File: config.mk
export PLATFORM = ihp-sg13g2
export DESIGN_NAME = fifo_ctrl_flat
export DESIGN_NICKNAME = d
export VERILOG_FILES = /design/src/rtl/fifo_pkg.sv /design/src/rtl/fifo_ctrl_if.sv /design/src/rtl/fifo_ctrl.sv /design/src/flat_wrapper.sv
export SDC_FILE = /design/constraint.sdc
export NUM_CORES = 1
export LEC_CHECK = 0
export BUFFER_PORTS_ARGS = -buffer_cell sg13g2_buf_2
export CORE_AREA = 20 20 83 86
export CTS_BUF_LIST = sg13g2_buf_8
export DETAILED_ROUTE_END_ITERATION = 7
export DIE_AREA = 0 0 103 106
export GPL_TIMING_DRIVEN = 0
export PLACE_DENSITY_LB_ADDON = 0.2
export SLEW_MARGIN = 20
export SYNTH_ARGS = -nofsm -noshare
export SYNTH_HDL_FRONTEND = slang
export SYNTH_SLANG_ARGS = --single-unit
File: constraint.sdc
create_clock -name clk -period 1.06 [get_ports clk]
set_input_delay 0.053 -clock clk [delete_from_list [all_inputs] [get_ports clk]]
set_output_delay 0.053 -clock clk [all_outputs]
set_load 0.1 [all_outputs]
File: src/rtl/fifo_pkg.sv
// Shared types and helpers for the FIFO pointer/flag controller.
package fifo_pkg;

  localparam int PTR_W_MAX = 16;

  typedef logic [PTR_W_MAX-1:0] ptr_t;

  // Encoding is {push_ok, pop_ok}.
  typedef enum logic [1:0] {
    OP_NONE = 2'b00,
    OP_POP  = 2'b01,
    OP_PUSH = 2'b10,
    OP_BOTH = 2'b11
  } fifo_op_t;

  // Advances a pointer by one when en is set, wrapping at 2**addr_width.
  function automatic ptr_t next_ptr(input ptr_t ptr, input logic en,
                                    input int unsigned addr_width);
    ptr_t mask;
    mask = ptr_t'((32'd1 << addr_width) - 32'd1);
    return en ? ((ptr + ptr_t'(1)) & mask) : ptr;
  endfunction

endpackage

File: src/rtl/fifo_ctrl_if.sv
// Request/status bundle between a FIFO user (master) and the pointer controller (slave).
interface fifo_ctrl_if #(
  parameter int ADDR_WIDTH = 2
);
  logic                  wr;
  logic                  rd;
  logic                  w_en;
  logic [ADDR_WIDTH-1:0] w_addr;
  logic [ADDR_WIDTH-1:0] r_addr;
  logic [ADDR_WIDTH:0]   count;
  logic                  empty;
  logic                  full;
  logic                  almost_empty;
  logic                  almost_full;
  logic                  overflow;
  logic                  underflow;

  modport master (
    output wr, rd,
    input  w_en, w_addr, r_addr, count, empty, full,
           almost_empty, almost_full, overflow, underflow
  );

  modport slave (
    input  wr, rd,
    output w_en, w_addr, r_addr, count, empty, full,
           almost_empty, almost_full, overflow, underflow
  );
endinterface

File: src/rtl/fifo_ctrl.sv
// Pointer and flag controller turning a register_file into a synchronous FIFO.
module fifo_ctrl
  import fifo_pkg::*;
#(
  parameter int ADDR_WIDTH = 2,
  parameter int AF_THRESH  = 3,
  parameter int AE_THRESH  = 1
) (
  input  logic        clk,
  input  logic        reset,
  fifo_ctrl_if.slave  bus
);
  localparam int CNT_W = ADDR_WIDTH + 1;
  localparam int DEPTH = 2 ** ADDR_WIDTH;

  logic             push_ok;
  logic             pop_ok;
  fifo_op_t         op;
  logic [CNT_W-1:0] count_next;
  logic [ADDR_WIDTH-1:0] w_addr_next;
  logic [ADDR_WIDTH-1:0] r_addr_next;

  // Acceptance uses the registered flags; a full FIFO still takes a push
  // when a pop frees the head slot on the same edge.
  // NOTE: every signal gets a default at the top of always_comb so no path
  // leaves it unassigned, which would otherwise infer a latch.
  always_comb begin
    push_ok     = bus.wr & (~bus.full | bus.rd);
    pop_ok      = bus.rd & ~bus.empty;
    op          = fifo_op_t'({push_ok, pop_ok});
    count_next  = bus.count;
    w_addr_next = ADDR_WIDTH'(next_ptr(ptr_t'(bus.w_addr), push_ok, ADDR_WIDTH));
    r_addr_next = ADDR_WIDTH'(next_ptr(ptr_t'(bus.r_addr), pop_ok, ADDR_WIDTH));
    case (op)
      OP_PUSH: count_next = bus.count + CNT_W'(1);
      OP_POP:  count_next = bus.count - CNT_W'(1);
      default: count_next = bus.count;
    endcase
  end

  // Writes are suppressed while reset is held so storage is untouched.
  assign bus.w_en = push_ok & ~reset;

  // NOTE: state is updated with non-blocking assignments so every register
  // samples the pre-edge values, regardless of statement order.
  always_ff @(posedge clk) begin
    if (reset) begin
      bus.w_addr       <= '0;
      bus.r_addr       <= '0;
      bus.count        <= '0;
      bus.empty        <= 1'b1;
      bus.full         <= 1'b0;
      bus.almost_empty <= 1'b1;
      bus.almost_full  <= 1'b0;
      bus.overflow     <= 1'b0;
      bus.underflow    <= 1'b0;
    end else begin
      bus.w_addr       <= w_addr_next;
      bus.r_addr       <= r_addr_next;
      bus.count        <= count_next;
      bus.empty        <= (count_next == '0);
      bus.full         <= (count_next == CNT_W'(DEPTH));
      bus.almost_empty <= (count_next <= CNT_W'(AE_THRESH));
      bus.almost_full  <= (count_next >= CNT_W'(AF_THRESH));
      bus.overflow     <= bus.wr & ~push_ok;
      bus.underflow    <= bus.rd & ~pop_ok;
    end
  end
endmodule

File: src/flat_wrapper.sv
// flat-port wrapper written by rule: the top's interface ports become plain ports
module fifo_ctrl_flat import fifo_pkg::*;
#(
  parameter int ADDR_WIDTH = 2,
  parameter int AF_THRESH  = 3,
  parameter int AE_THRESH  = 1
)
  (clk, reset, bus_wr, bus_rd, bus_w_en, bus_w_addr, bus_r_addr, bus_count, bus_empty, bus_full, bus_almost_empty, bus_almost_full, bus_overflow, bus_underflow);
  fifo_ctrl_if #(.ADDR_WIDTH(ADDR_WIDTH)) bus_i ();
  input  logic clk;
  input  logic reset;
  input wire logic [$bits(bus_i.wr)-1:0] bus_wr;
  input wire logic [$bits(bus_i.rd)-1:0] bus_rd;
  output wire logic [$bits(bus_i.w_en)-1:0] bus_w_en;
  output wire logic [$bits(bus_i.w_addr)-1:0] bus_w_addr;
  output wire logic [$bits(bus_i.r_addr)-1:0] bus_r_addr;
  output wire logic [$bits(bus_i.count)-1:0] bus_count;
  output wire logic [$bits(bus_i.empty)-1:0] bus_empty;
  output wire logic [$bits(bus_i.full)-1:0] bus_full;
  output wire logic [$bits(bus_i.almost_empty)-1:0] bus_almost_empty;
  output wire logic [$bits(bus_i.almost_full)-1:0] bus_almost_full;
  output wire logic [$bits(bus_i.overflow)-1:0] bus_overflow;
  output wire logic [$bits(bus_i.underflow)-1:0] bus_underflow;
  assign bus_i.wr = bus_wr;
  assign bus_i.rd = bus_rd;
  assign bus_w_en = bus_i.w_en;
  assign bus_w_addr = bus_i.w_addr;
  assign bus_r_addr = bus_i.r_addr;
  assign bus_count = bus_i.count;
  assign bus_empty = bus_i.empty;
  assign bus_full = bus_i.full;
  assign bus_almost_empty = bus_i.almost_empty;
  assign bus_almost_full = bus_i.almost_full;
  assign bus_overflow = bus_i.overflow;
  assign bus_underflow = bus_i.underflow;
  fifo_ctrl #(.ADDR_WIDTH(ADDR_WIDTH), .AF_THRESH(AF_THRESH), .AE_THRESH(AE_THRESH)) u_core (.clk(clk), .reset(reset), .bus(bus_i));
endmodule
## Word level (Yosys, flattened, before mapping)

Index checks and enable logic that the tools add are counted.

| word-level totals | value |
|---|---|
| flip-flop bits (word level) | 13 |
| output and inout bits | 14 |

| cells by class | value |
|---|---|
| add/subtract/negate cells | 4 |
| magnitude comparators | 2 |
| eq/ne operators | 3 |
| mux-type cells | 1 |
| bitwise logic cells | 11 |
| reduce and logical (&&, ||, !) cells | 1 |

Operator list:

| operator | number |
|---|---|
| case mux 3 bit (2 select lines) | 1 |
| bitwise AND 1 bit | 5 |
| NOT 1 bit | 5 |
| adder 2 x 1 -> 2 bit, second input constant | 2 |
| adder 3 x 1 -> 3 bit, second input constant | 1 |
| == test 3 bit, second input constant | 1 |
| >= comparator 3 x 2 -> 1 bit, second input constant | 1 |
| <= comparator 3 x 1 -> 1 bit, second input constant | 1 |
| zero test 3 bit | 1 |
| subtractor 3 x 1 -> 3 bit, second input constant | 1 |
| == test 2 x 1 -> 1 bit, second input constant | 1 |
| == test 2 bit, second input constant | 1 |
| OR 1 bit | 1 |

## Depth between registers and ports, before layout

Gate-level depths: netlist (run 1).

| logic depth | value |
|---|---|
| depth in word-level cells | 6 |
| gate-level depth with buffers | 6 |

## Worst setup path before layout (run 1)

Ideal clock, no wire load.

| path | value |
|---|---|
| path type | register -> output |
| start | register u_core.bus.full (netlist name) |
| end | output bus_w_en |
| data arrival time | 1.256 ns |
| required time | 1.007 ns |
| setup slack | -0.249 ns |
| stages on the path, launching flop included | 4 |
| buffers on the path | 0 |
| cell sequence | dfrbpq_1 -> nand2b_1 -> nand2_1 -> nor2_1 |

| between the ends | value |
|---|---|
| word-level cells in the longest chain between the ends | 4 |

RTL lines:

| what | line | text |
|---|---|---|
| NOT 1 bit | fifo_ctrl.sv:28 | `push_ok = bus.wr & (~bus.full \| bus.rd);` |
| OR 1 bit | fifo_ctrl.sv:28 |  |
| bitwise AND 1 bit | fifo_ctrl.sv:28 |  |
| bitwise AND 1 bit | fifo_ctrl.sv:42 | `assign bus.w_en = push_ok & ~reset;` |
| end, declared | flat_wrapper.sv:14 | `output wire logic [$bits(bus_i.w_en)-1:0] bus_w_en;` |

No other way between the ends.

## Worst setup path in the final report (run 1)

| path | value |
|---|---|
| start | register u_core.bus.count[0] (netlist name) |
| end | register u_core.bus.almost_empty (netlist name) |

| between the ends | value |
|---|---|
| word-level cells in the longest chain between the ends | 3 |
| elaborated cells on any way between the ends | 4 |
| those cells by class | add/sub (2); order compare (1); mux (1) |

RTL lines:

| what | line | text |
|---|---|---|
| subtractor 3 x 1 -> 3 bit or adder 3 x 1 -> 3 bit (tied branches) | fifo_ctrl.sv:36, fifo_ctrl.sv:35 |  |
| case mux 3 bit (2 select lines) (*) | fifo_ctrl.sv:34 | `case (op)` |
| <= comparator 3 x 1 -> 1 bit (*) | fifo_ctrl.sv:63 | `bus.almost_empty <= (count_next <= CNT_W'(AE_THRESH));` |

Mark *: on every way between the ends. The rest lies on a longest branch, timed or not.
A chain may end at the register's enable or synchronous reset.

==> results.sh, run 1 <==
export IMPL_cts_buffers=3
export IMPL_multi_input_area_um2=588
export IMPL_worst_pin_slew_ps=215
export IMPL_start_kind="flop"
export IMPL_syn_to_final_growth_pct=32.6
export IMPL_crit_required_ps=1070
export IMPL_startpoint="u_core.bus.count[0]"
export IMPL_tritoncts="done"
export IMPL_clkPwrFrac=0.192
export IMPL_ys_types=26
export IMPL_routedWlPerCell_um=20.4
export IMPL_rows=16
export IMPL_internal_power_uw=1160
export IMPL_fin_crit_sh=0.961
export IMPL_path_class="flop to flop"
export IMPL_via_per_inst=5.10
export IMPL_fin_setup_tns_ps=0
export IMPL_drt_iter0_markers=42
export IMPL_slew_viol_final=0
export IMPL_die_x_um=103
export IMPL_fill_cells=235
export IMPL_grt_max_degree=9
export IMPL_tap_cells=0
export IMPL_synthCells=78
export IMPL_dpl_hpwl_mm=1.91
export IMPL_grt_usage=0.0335
export IMPL_layoutNonFillerInstCount=119
export IMPL_max_freq_mhz=981
export IMPL_finalCriticalPeriod_ps=1020
export IMPL_drv_fanout=0
export IMPL_r2r_cells=7
export IMPL_fp_coreArea_um2=3770
export IMPL_max_cap_violations=0
export IMPL_final_setup_skew_ps=1.97
export IMPL_drt_pass1_iter_count=4
export IMPL_fp_dieH_um=106
export IMPL_cts_path_max_buffers=2
export IMPL_avgSynthCellArea_um2=17.1
export IMPL_max_slew_margin=0.914
export IMPL_p_sw_uw=530
export IMPL_ir_drop_v=0.00919
export IMPL_cp_arrival_ps=1030
export IMPL_finalSetupViolCount=0
export IMPL_ys_seq_elements=13
export IMPL_power_frac_comb=0.338
export IMPL_rsz0062_at_grt="true"
export IMPL_antenna_found_initial=0
export IMPL_crit_path_end_kind="flop"
export IMPL_path_clk_slew_ps=30
export IMPL_root_buffer="buf_8"
export IMPL_hold_viol_final=0
export IMPL_r2r_slack_ps=40
export IMPL_power_density_nw_per_um2=957
export IMPL_start_util=0.352
export IMPL_ant_nets=0
export IMPL_io_buffers=16
export IMPL_register_area_um2=644
export IMPL_num_antenna_cells=0
export IMPL_grt_pass1_vias=638
export IMPL_status="finished clean"
export IMPL_ys_warnings_count=1
export IMPL_hp_start="reset"
export IMPL_netSwitchingFraction=0.314
export IMPL_critical_path_endpoint="u_core.bus.almost_empty"
export IMPL_critPathMaxFanout=7
export IMPL_grt_overflow=0
export IMPL_grt_pass1_wl_mm=3.90
export IMPL_nets=124
export IMPL_sequentialPowerShare=0.470
export IMPL_place_inst=110
export IMPL_hp_class="input port to flop"
export IMPL_synthesis_area_um2=1330
export IMPL_drt_total_wl_mm=2.43
export IMPL_globalplace_congestion=0.488
export IMPL_vias=607
export IMPL_yosysSeqAreaShare=0.479
export IMPL_drive_above_1_share=0.277
export IMPL_insertion_delay_ps=130
export IMPL_ioPinCount=18
export IMPL_p_leak_uw=0.136
export IMPL_drc=0
export IMPL_cts_sinks=13
export IMPL_htreeDepth=1
export IMPL_r2r_start="u_core.bus.count[0]"
export IMPL_die_area_um2=10900
export IMPL_rr_endpoint="u_core.bus.almost_empty"
[metrics by stage]
step,power (uW),utilization,setup slack (ps),area (um2),hold slack [ps]
after floorplan,1220,-,-4.73,1440,111
after global placement,1310,0.419,96.0,1580,218
after detailed placement,1320,0.427,-48.4,1610,220
after CTS,1660,0.453,21.8,1710,84.0
after global routing,1760,0.467,-23.4,1760,89.2
final,1690,0.467,41.0,1760,84.9
[repair_timing]
action,4_1_cts,5_1_grt
gates resized for setup,2,3
pin swaps,3,4
setup buffers,2,3
hold buffers,0,0
endpoints found under the setup margin,4,5
[power by group through the flow]
stage,logic (uW),registers [uW],clock network [uW]
after CTS,535,794,333
after global placement,511,800,0
after global routing,607,799,349
final,570,794,324
after detailed placement,521,800,0
after floorplan,190,1030,0
[cell usage in the layout (no fill, tap or decap)]
master    count
nor3_2        1
nand3b_1      1
dfrbpq_2      4
dfrbpq_1      9
buf_16        2
xor2_1        5
nand2_1       6
buf_2        17
nand2b_1      4
and3_2        1
xnor2_1       4
nor3_1        4
buf_8         5
nor2_1       12
a22oi_1       1
and3_1        1
a221oi_1      2
a21o_1        2
nand3_1       4
nor2_2        1
nor2b_2       1
or2_1         1
o21ai_1       1
nand2_2       1
inv_1         3
buf_1         8
a21oi_1       5
tiehi        13
[worst min-delay path by stage]
stage               slack, ps  depth (start not counted)                  end
global route               90                          2  u_core.bus.overflow
finish                     80                          2  u_core.bus.overflow
global placement          220                          2      u_core.bus.full
CTS                        80                          2  u_core.bus.overflow
floorplan                 110                          1  u_core.bus.overflow
detailed placement        220                          2  u_core.bus.overflow
[cell usage after synthesis, drive strengths merged]
cell type | instances | area (um2)
nand2 | 7 | 54.4
nand2b | 4 | 36.3
a22oi | 1 | 10.8
dfrbpq | 13 | 637
nor3 | 5 | 52.6
inv | 2 | 10.9
a21oi | 5 | 45.4
nand3 | 4 | 36.3
nor2 | 13 | 94.3
a221oi | 2 | 29.0
a21o | 2 | 25.4
buf | 4 | 90.7
xnor2 | 4 | 58.1
or2 | 1 | 9.07
nor2b | 1 | 12.7
nand3b | 1 | 12.7
xor2 | 5 | 72.6
and3 | 2 | 25.4
o21ai | 1 | 9.07
tiehi | 1 | 7.26
[worst max-delay path, stage by stage (launching register included)]
cell and delay (ps):
dfrbpq_2 190, buf_8 80, buf_16 70, nor3_2 80, nand2_1 70, nand3_1 60
xnor2_1 190, a21o_1 160
[metal layers]
metal / GRT usage / wire length, um
Metal5: 0 / 0
Metal3: 0.0520 / 993
Metal4: 0 / 49
Metal2: 0.0874 / 1390
[registers in the layout, summed over array words and instances (netlist names)]
signal and flops:
u_core.bus.w_addr 2, u_core.bus.almost_empty 1, u_core.bus.r_addr 2, u_core.bus.empty 1
u_core.bus.almost_full 1, u_core.bus.overflow 1, u_core.bus.count 3, u_core.bus.full 1
u_core.bus.underflow 1
[cell families (layout without fill, tap and decap cells)]
group | Yosys count | in the layout | share of synthesized area
flip-flops | 13 | 13 | 0.479
AND/OR/NAND/NOR | 38 | 38 | 0.251
buffers and inverters | 6 | 35 | 0.0764
XOR/XNOR | 9 | 9 | 0.0982
AO/OA/AOI/OAI | 11 | 11 | 0.0900
other | 1 | 13 | 0.00546
[final cells by class]
type,instances,share of cell area
Sequential cell,13,0.365
Timing Repair Buffer,25,0.142
Inverter,2,0.00617
Buffer,4,0.0566
Clock inverter,1,0.00309
Tie cell,13,0.0535
Clock buffer,3,0.0401
Multi-Input combinational cell,58,0.333
Power figures use the tool's default switching activity.
==> run 2, diff against run 1 <==
--- a/config.mk
+++ b/config.mk
@@ -10,8 +10,7 @@
 export CTS_BUF_LIST = sg13g2_buf_8
 export DETAILED_ROUTE_END_ITERATION = 7
 export DIE_AREA = 0 0 103 106
-export GPL_TIMING_DRIVEN = 0
-export PLACE_DENSITY_LB_ADDON = 0.2
+export PLACE_DENSITY_LB_ADDON = 0.05
 export SLEW_MARGIN = 20
 export SYNTH_ARGS = -nofsm -noshare
 export SYNTH_HDL_FRONTEND = slang
==> run 2 against run 1 <==
Effect of this change:
- maximum frequency up 5.4%
- core utilization down 1.9 points
- largest cell class unchanged
- cell count up 1.7%
- highest routed layer unchanged
- global-route usage unchanged
- sequential cell count unchanged
- clock power up 2%
- die area unchanged
==> results.sh, run 2 (synthesis gave the netlist of run 1 again) <==
export IMPL_grt_overflow=0
export IMPL_drive_above_1_share=0.264
export IMPL_slew_viol_final=0
export IMPL_clkPwrFrac=0.200
export IMPL_nets=126
export IMPL_ioPinCount=18
export IMPL_fp_coreArea_um2=3770
export IMPL_max_cap_violations=0
export IMPL_p_leak_uw=0.138
export IMPL_r2r_start="u_core.bus.full"
export IMPL_finalSetupViolCount=0
export IMPL_routedWlPerCell_um=20.5
export IMPL_cts_sinks=13
export IMPL_grt_pass1_vias=628
export IMPL_hp_start="reset"
export IMPL_grt_pass1_wl_mm=3.89
export IMPL_r2r_slack_ps=90
export IMPL_ir_drop_v=0.00632
export IMPL_metal4WireLength_um=29
export IMPL_die_x_um=103
export IMPL_cp_num_buf_inv=0
export IMPL_crit_path_end_kind="flop"
export IMPL_hp_class="input port to flop"
export IMPL_fin_crit_sh=0.912
export IMPL_place_inst=113
export IMPL_dpl_hpwl_mm=2.02
export IMPL_vias=623
export IMPL_netSwitchingFraction=0.321
export IMPL_drt_total_wl_mm=2.48
export IMPL_start_util=0.352
export IMPL_sequentialPowerShare=0.478
export IMPL_whs_path_depth=2
export IMPL_top_layer="Metal4"
export IMPL_totalPowerFinal_uw=1660
export IMPL_ant_nets=0
export IMPL_path_class="flop to flop"
export IMPL_tap_cells=0
export IMPL_crit_slowest_cell="dfrbpq_2"
export IMPL_root_buffer="buf_8"
export IMPL_register_area_um2=644
export IMPL_final_cell_mix="buf_2 (18), tiehi (13), nor2_1 (12), buf_1 (12), dfrbpq_1 (9)"
export IMPL_cts_path_max_buffers=2
export IMPL_grt_usage=0.0335
export IMPL_worst_pin_slew_ps=215
export IMPL_min_to="u_core.bus.r_addr[1]"
export IMPL_power_frac_comb=0.322
export IMPL_dpl_instance_area_um2=1570
export IMPL_htreeDepth=1
export IMPL_power_density_nw_per_um2=978
export IMPL_critPathMaxFanout=3
export IMPL_final_common_cell="buf_2"
export IMPL_hold_viol_final=0
export IMPL_layoutNonFillerInstCount=121
export IMPL_crit_family="compound AO/OA/AOI/OAI gates"
export IMPL_insertion_delay_ps=130
export IMPL_path_clk_slew_ps=30
export IMPL_top_register="u_core.bus.count"
export IMPL_rr_endpoint="u_core.bus.almost_empty"
export IMPL_startpoint="u_core.bus.full"
export IMPL_finalCriticalPeriod_ps=967
export IMPL_max_freq_mhz=1030
export IMPL_num_antenna_cells=0
export IMPL_drv_fanout=0
export IMPL_internal_power_uw=1120
export IMPL_wl_metal2_mm=1.34
export IMPL_via_per_inst=5.15
export IMPL_syn_to_final_growth_pct=27.3
export IMPL_fin_util=0.449
export IMPL_p_sw_uw=532
export IMPL_multi_input_area_um2=593
export IMPL_fp_dieH_um=106
export IMPL_status="finished clean"
export IMPL_max_slew_margin=0.914
export IMPL_reg_largest_list="u_core.bus.count (3), u_core.bus.r_addr (2), u_core.bus.w_addr (2)"
export IMPL_cts_hold_buf=0
export IMPL_crit_chain="nand2b_2, nor2_1, a221oi_1, xor2_1, a21o_1"
export IMPL_drc=0
export IMPL_fill_cells=239
export IMPL_final_setup_skew_ps=0.756
export IMPL_cp_arrival_ps=980
export IMPL_dr_wl_metal3_mm=1.11
export IMPL_rsz0062_at_grt="false"
export IMPL_io_buffers=17
export IMPL_start_kind="flop"
export IMPL_antenna_found_initial=0
export IMPL_r2r_cells=5
export IMPL_die_area_um2=10900
export IMPL_drt_iter0_markers=32
export IMPL_crit_required_ps=1070
export IMPL_drt_pass1_iter_count=4
export IMPL_grt_max_degree=9
export IMPL_max_stage_delay_ps=200
export IMPL_cts_buffers=3
export IMPL_largest_register_ffs=3
export IMPL_rows=16
export IMPL_globalplace_congestion=0.480
export IMPL_tritoncts="done"
export IMPL_hold_slack_ps=112
export IMPL_stdcell_area_um2=1690
==> run 2: cell count changes in the layout (fill, tap and decap cells not counted), sizes merged <==
cell and delta:
buf +2
==> run 2: area by class of cell <==
cell class | count | share of cell area
clock inverters | 1 | 0.00322
clock buffers | 3 | 0.0418
inverters | 2 | 0.00643
flip-flops and latches | 13 | 0.380
repair buffers | 31 | 0.162
multi-input cells | 58 | 0.350
tie cells | 13 | 0.0557
==> run 2: how the worst max path moves through the flow <==
stage	end	slack, ps	cells after the start
after global placement	u_core.bus.almost_empty	60	5
final	u_core.bus.almost_empty	90	5
after detailed placement	u_core.bus.almost_empty	60	5
after CTS	u_core.bus.almost_empty	40	5
after floorplan	u_core.bus.almost_empty	-5	5
after global routing	u_core.bus.almost_empty	9	5
==> run 2: layer usage <==
layer,GRT usage,up-vias
Metal5,0,-
Metal3,0.0523,10
Metal2,0.0869,271
Metal1,-,342
Metal4,0,0
==> run 2: power by group through the flow <==
stage               sequential, uW  combinational, uW  clock, uW
floorplan                     1030                190          0
detailed placement             797                514          0
global route                   795                570        363
global placement               794                512          0
CTS                            790                516        342
finish                         791                533        331
==> run 2: per-stage QoR <==
step | TNS, ps | setup WS (ps)
floorplan | -9.44 | -4.73
CTS | 0 | 41.3
finish | 0 | 93.2
global route | 0 | 8.67
global placement | 0 | 64.2
detailed placement | 0 | 58.0
==> run 2: what timing repair did <==
action | CTS | global route
endpoints found under the setup margin | 0 | 1
resized for setup | 0 | 4
setup buffers | 0 | 4
==> run 3, diff against run 2 <==
--- a/config.mk
+++ b/config.mk
@@ -10,7 +10,6 @@
 export CTS_BUF_LIST = sg13g2_buf_8
 export DETAILED_ROUTE_END_ITERATION = 7
 export DIE_AREA = 0 0 103 106
-export PLACE_DENSITY_LB_ADDON = 0.05
 export SLEW_MARGIN = 20
 export SYNTH_ARGS = -nofsm -noshare
 export SYNTH_HDL_FRONTEND = slang
==> run 3 against run 2 <==
Effect of this change:
- design area decreased by 3.9%
- hold slack got worse by 27 ps
- sequential share of layout area increased by 1.5 points
- maximum frequency decreased by 1.7%
- register-to-register slack got worse by 20 ps
- cell count decreased by 6.6%
- clock power about the same
==> results.sh, run 3 (synthesis gave the netlist of run 1 again) <==
export IMPL_final_setup_skew_ps=1.75
export IMPL_io_buffers=17
export IMPL_tritoncts="done"
export IMPL_power_density_nw_per_um2=1000
export IMPL_grt_usage=0.0323
export IMPL_max_slew_margin=0.909
export IMPL_crit_required_ps=1070
export IMPL_max_cap_violations=0
export IMPL_die_area_um2=10900
export IMPL_drt_pass1_iter_count=4
export IMPL_ant_nets=0
export IMPL_fin_setup_tns_ps=0
export IMPL_finalCriticalPeriod_ps=983
export IMPL_ir_drop_v=0.00430
export IMPL_cts_path_max_buffers=2
export IMPL_hold_slack_ps=84.9
export IMPL_startpoint="u_core.bus.count[0]"
export IMPL_status="finished clean"
export IMPL_hold_viol_final=0
export IMPL_power_frac_comb=0.306
export IMPL_start_kind="flop"
export IMPL_fin_crit_sh=0.928
export IMPL_r2r_start="u_core.bus.count[0]"
export IMPL_sequentialPowerShare=0.490
export IMPL_antenna_found_initial=0
export IMPL_max_freq_mhz=1020
export IMPL_drive_above_1_share=0.265
export IMPL_path_class="flop to flop"
export IMPL_rows=16
export IMPL_routedWlPerCell_um=20.5
export IMPL_fp_dieH_um=106
export IMPL_dpl_hpwl_mm=1.87
export IMPL_fp_coreArea_um2=3770
export IMPL_totalPowerFinal_uw=1630
export IMPL_layoutNonFillerInstCount=113
export IMPL_insertion_delay_ps=130
export IMPL_grt_pass1_wl_mm=3.68
export IMPL_nets=118
export IMPL_drt_total_wl_mm=2.31
export IMPL_path_clk_slew_ps=30
export IMPL_internal_power_uw=1110
export IMPL_p_sw_uw=527
export IMPL_ioPinCount=18
export IMPL_clkPwrFrac=0.204
export IMPL_die_x_um=103
export IMPL_final_cell_mix="buf_2 (17), tiehi (13), nor2_1 (12)"
export IMPL_grt_pass1_vias=601
export IMPL_rsz0062_at_grt="false"
export IMPL_netSwitchingFraction=0.322
export IMPL_critPathMaxFanout=7
export IMPL_vias=586
export IMPL_slew_viol_final=0
export IMPL_post_cts_setup_buffer_count=0
export IMPL_via_per_inst=5.19
export IMPL_p_leak_uw=0.139
export IMPL_cts_sinks=13
export IMPL_root_buffer="buf_8"
export IMPL_r2r_cells=6
export IMPL_final_common_cell="buf_2"
export IMPL_drc=0
export IMPL_place_inst=109
export IMPL_htreeDepth=1
export IMPL_tap_cells=0
export IMPL_top_register="u_core.bus.count"
export IMPL_syn_to_final_growth_pct=22.4
export IMPL_cts_buffers=3
export IMPL_crit_path_end_kind="flop"
export IMPL_cts_hold_buf=0
export IMPL_hp_class="input port to flop"
export IMPL_drv_fanout=0
export IMPL_rr_endpoint="u_core.bus.almost_empty"
export IMPL_cp_arrival_ps=990
export IMPL_drt_iter0_markers=63
export IMPL_reg_largest_list="u_core.bus.count (3), u_core.bus.r_addr (2), u_core.bus.w_addr (2)"
export IMPL_r2r_slack_ps=80
export IMPL_largest_register_ffs=3
export IMPL_critical_path_endpoint="u_core.bus.almost_empty"
export IMPL_start_util=0.352
export IMPL_grt_max_degree=8
export IMPL_worst_pin_slew_ps=228
export IMPL_globalplace_congestion=0.485
export IMPL_num_antenna_cells=0
export IMPL_finalSetupViolCount=0
export IMPL_grt_overflow=0
## run 3: cell types whose count changed in the layout (fill, tap and decap cells not counted)
cell,previous run,this run
nand2b_1,3,4
buf_1,12,5
buf_2,18,17
nand2b_2,1,0
## run 3: worst min-delay path by stage
stage,start,cells past startpoint,end
2_1_floorplan,reset,1,u_core.bus.overflow
3_3_place_gp,reset,2,u_core.bus.count[0]
3_5_place_dp,reset,2,u_core.bus.count[0]
4_1_cts,reset,2,u_core.bus.count[0]
5_1_grt,reset,2,u_core.bus.count[0]
6_report,reset,2,u_core.bus.count[0]
## run 3: metal layers
metal   global-route usage  up-vias  wire length, um
Metal1                   -      326                -
Metal2              0.0897      252             1320
Metal3              0.0461        8              957
Metal5                   0        -                0
Metal4                   0        0               31
## run 3: area by class of cell
class | count | area (um2)
Clock buffer | 3 | 70.8
Clock inverter | 1 | 5.44
Fill cell | 248 | 2150
Inverter | 2 | 10.9
Multi-Input combinational cell | 58 | 588
Sequential cell | 13 | 644
Tie cell | 13 | 94.3
Timing Repair Buffer | 23 | 214
## run 3: metrics by stage
stage / setup slack, ps / area, um2 / util
2_1_floorplan: -4.73 / 1440 / -
3_3_place_gp: 74.7 / 1540 / 0.407
3_5_place_dp: 76.3 / 1540 / 0.407
4_1_cts: 59.2 / 1610 / 0.427
5_1_grt: 4.29 / 1630 / 0.431
6_report: 76.7 / 1630 / 0.431
## run 3: critical path, stage by stage (launching register included)
cell      delay, ps
dfrbpq_2        220
buf_8           100
inv_1            60
nor3_1           50
a221oi_1        140
xor2_1          170
a21o_1          120
## run 3: power groups by stage
stage	Clock, uW	Combinational, uW	Sequential (uW)
final	333	500	801
after global routing	358	535	808
after detailed placement	0	492	805
after CTS	338	493	799
after floorplan	0	190	1030
after global placement	0	490	804
## run 3: timing repair
action,4_1_cts,5_1_grt
gates resized for setup,0,2
hold endpoints to repair,0,0
setup endpoints to repair,0,3
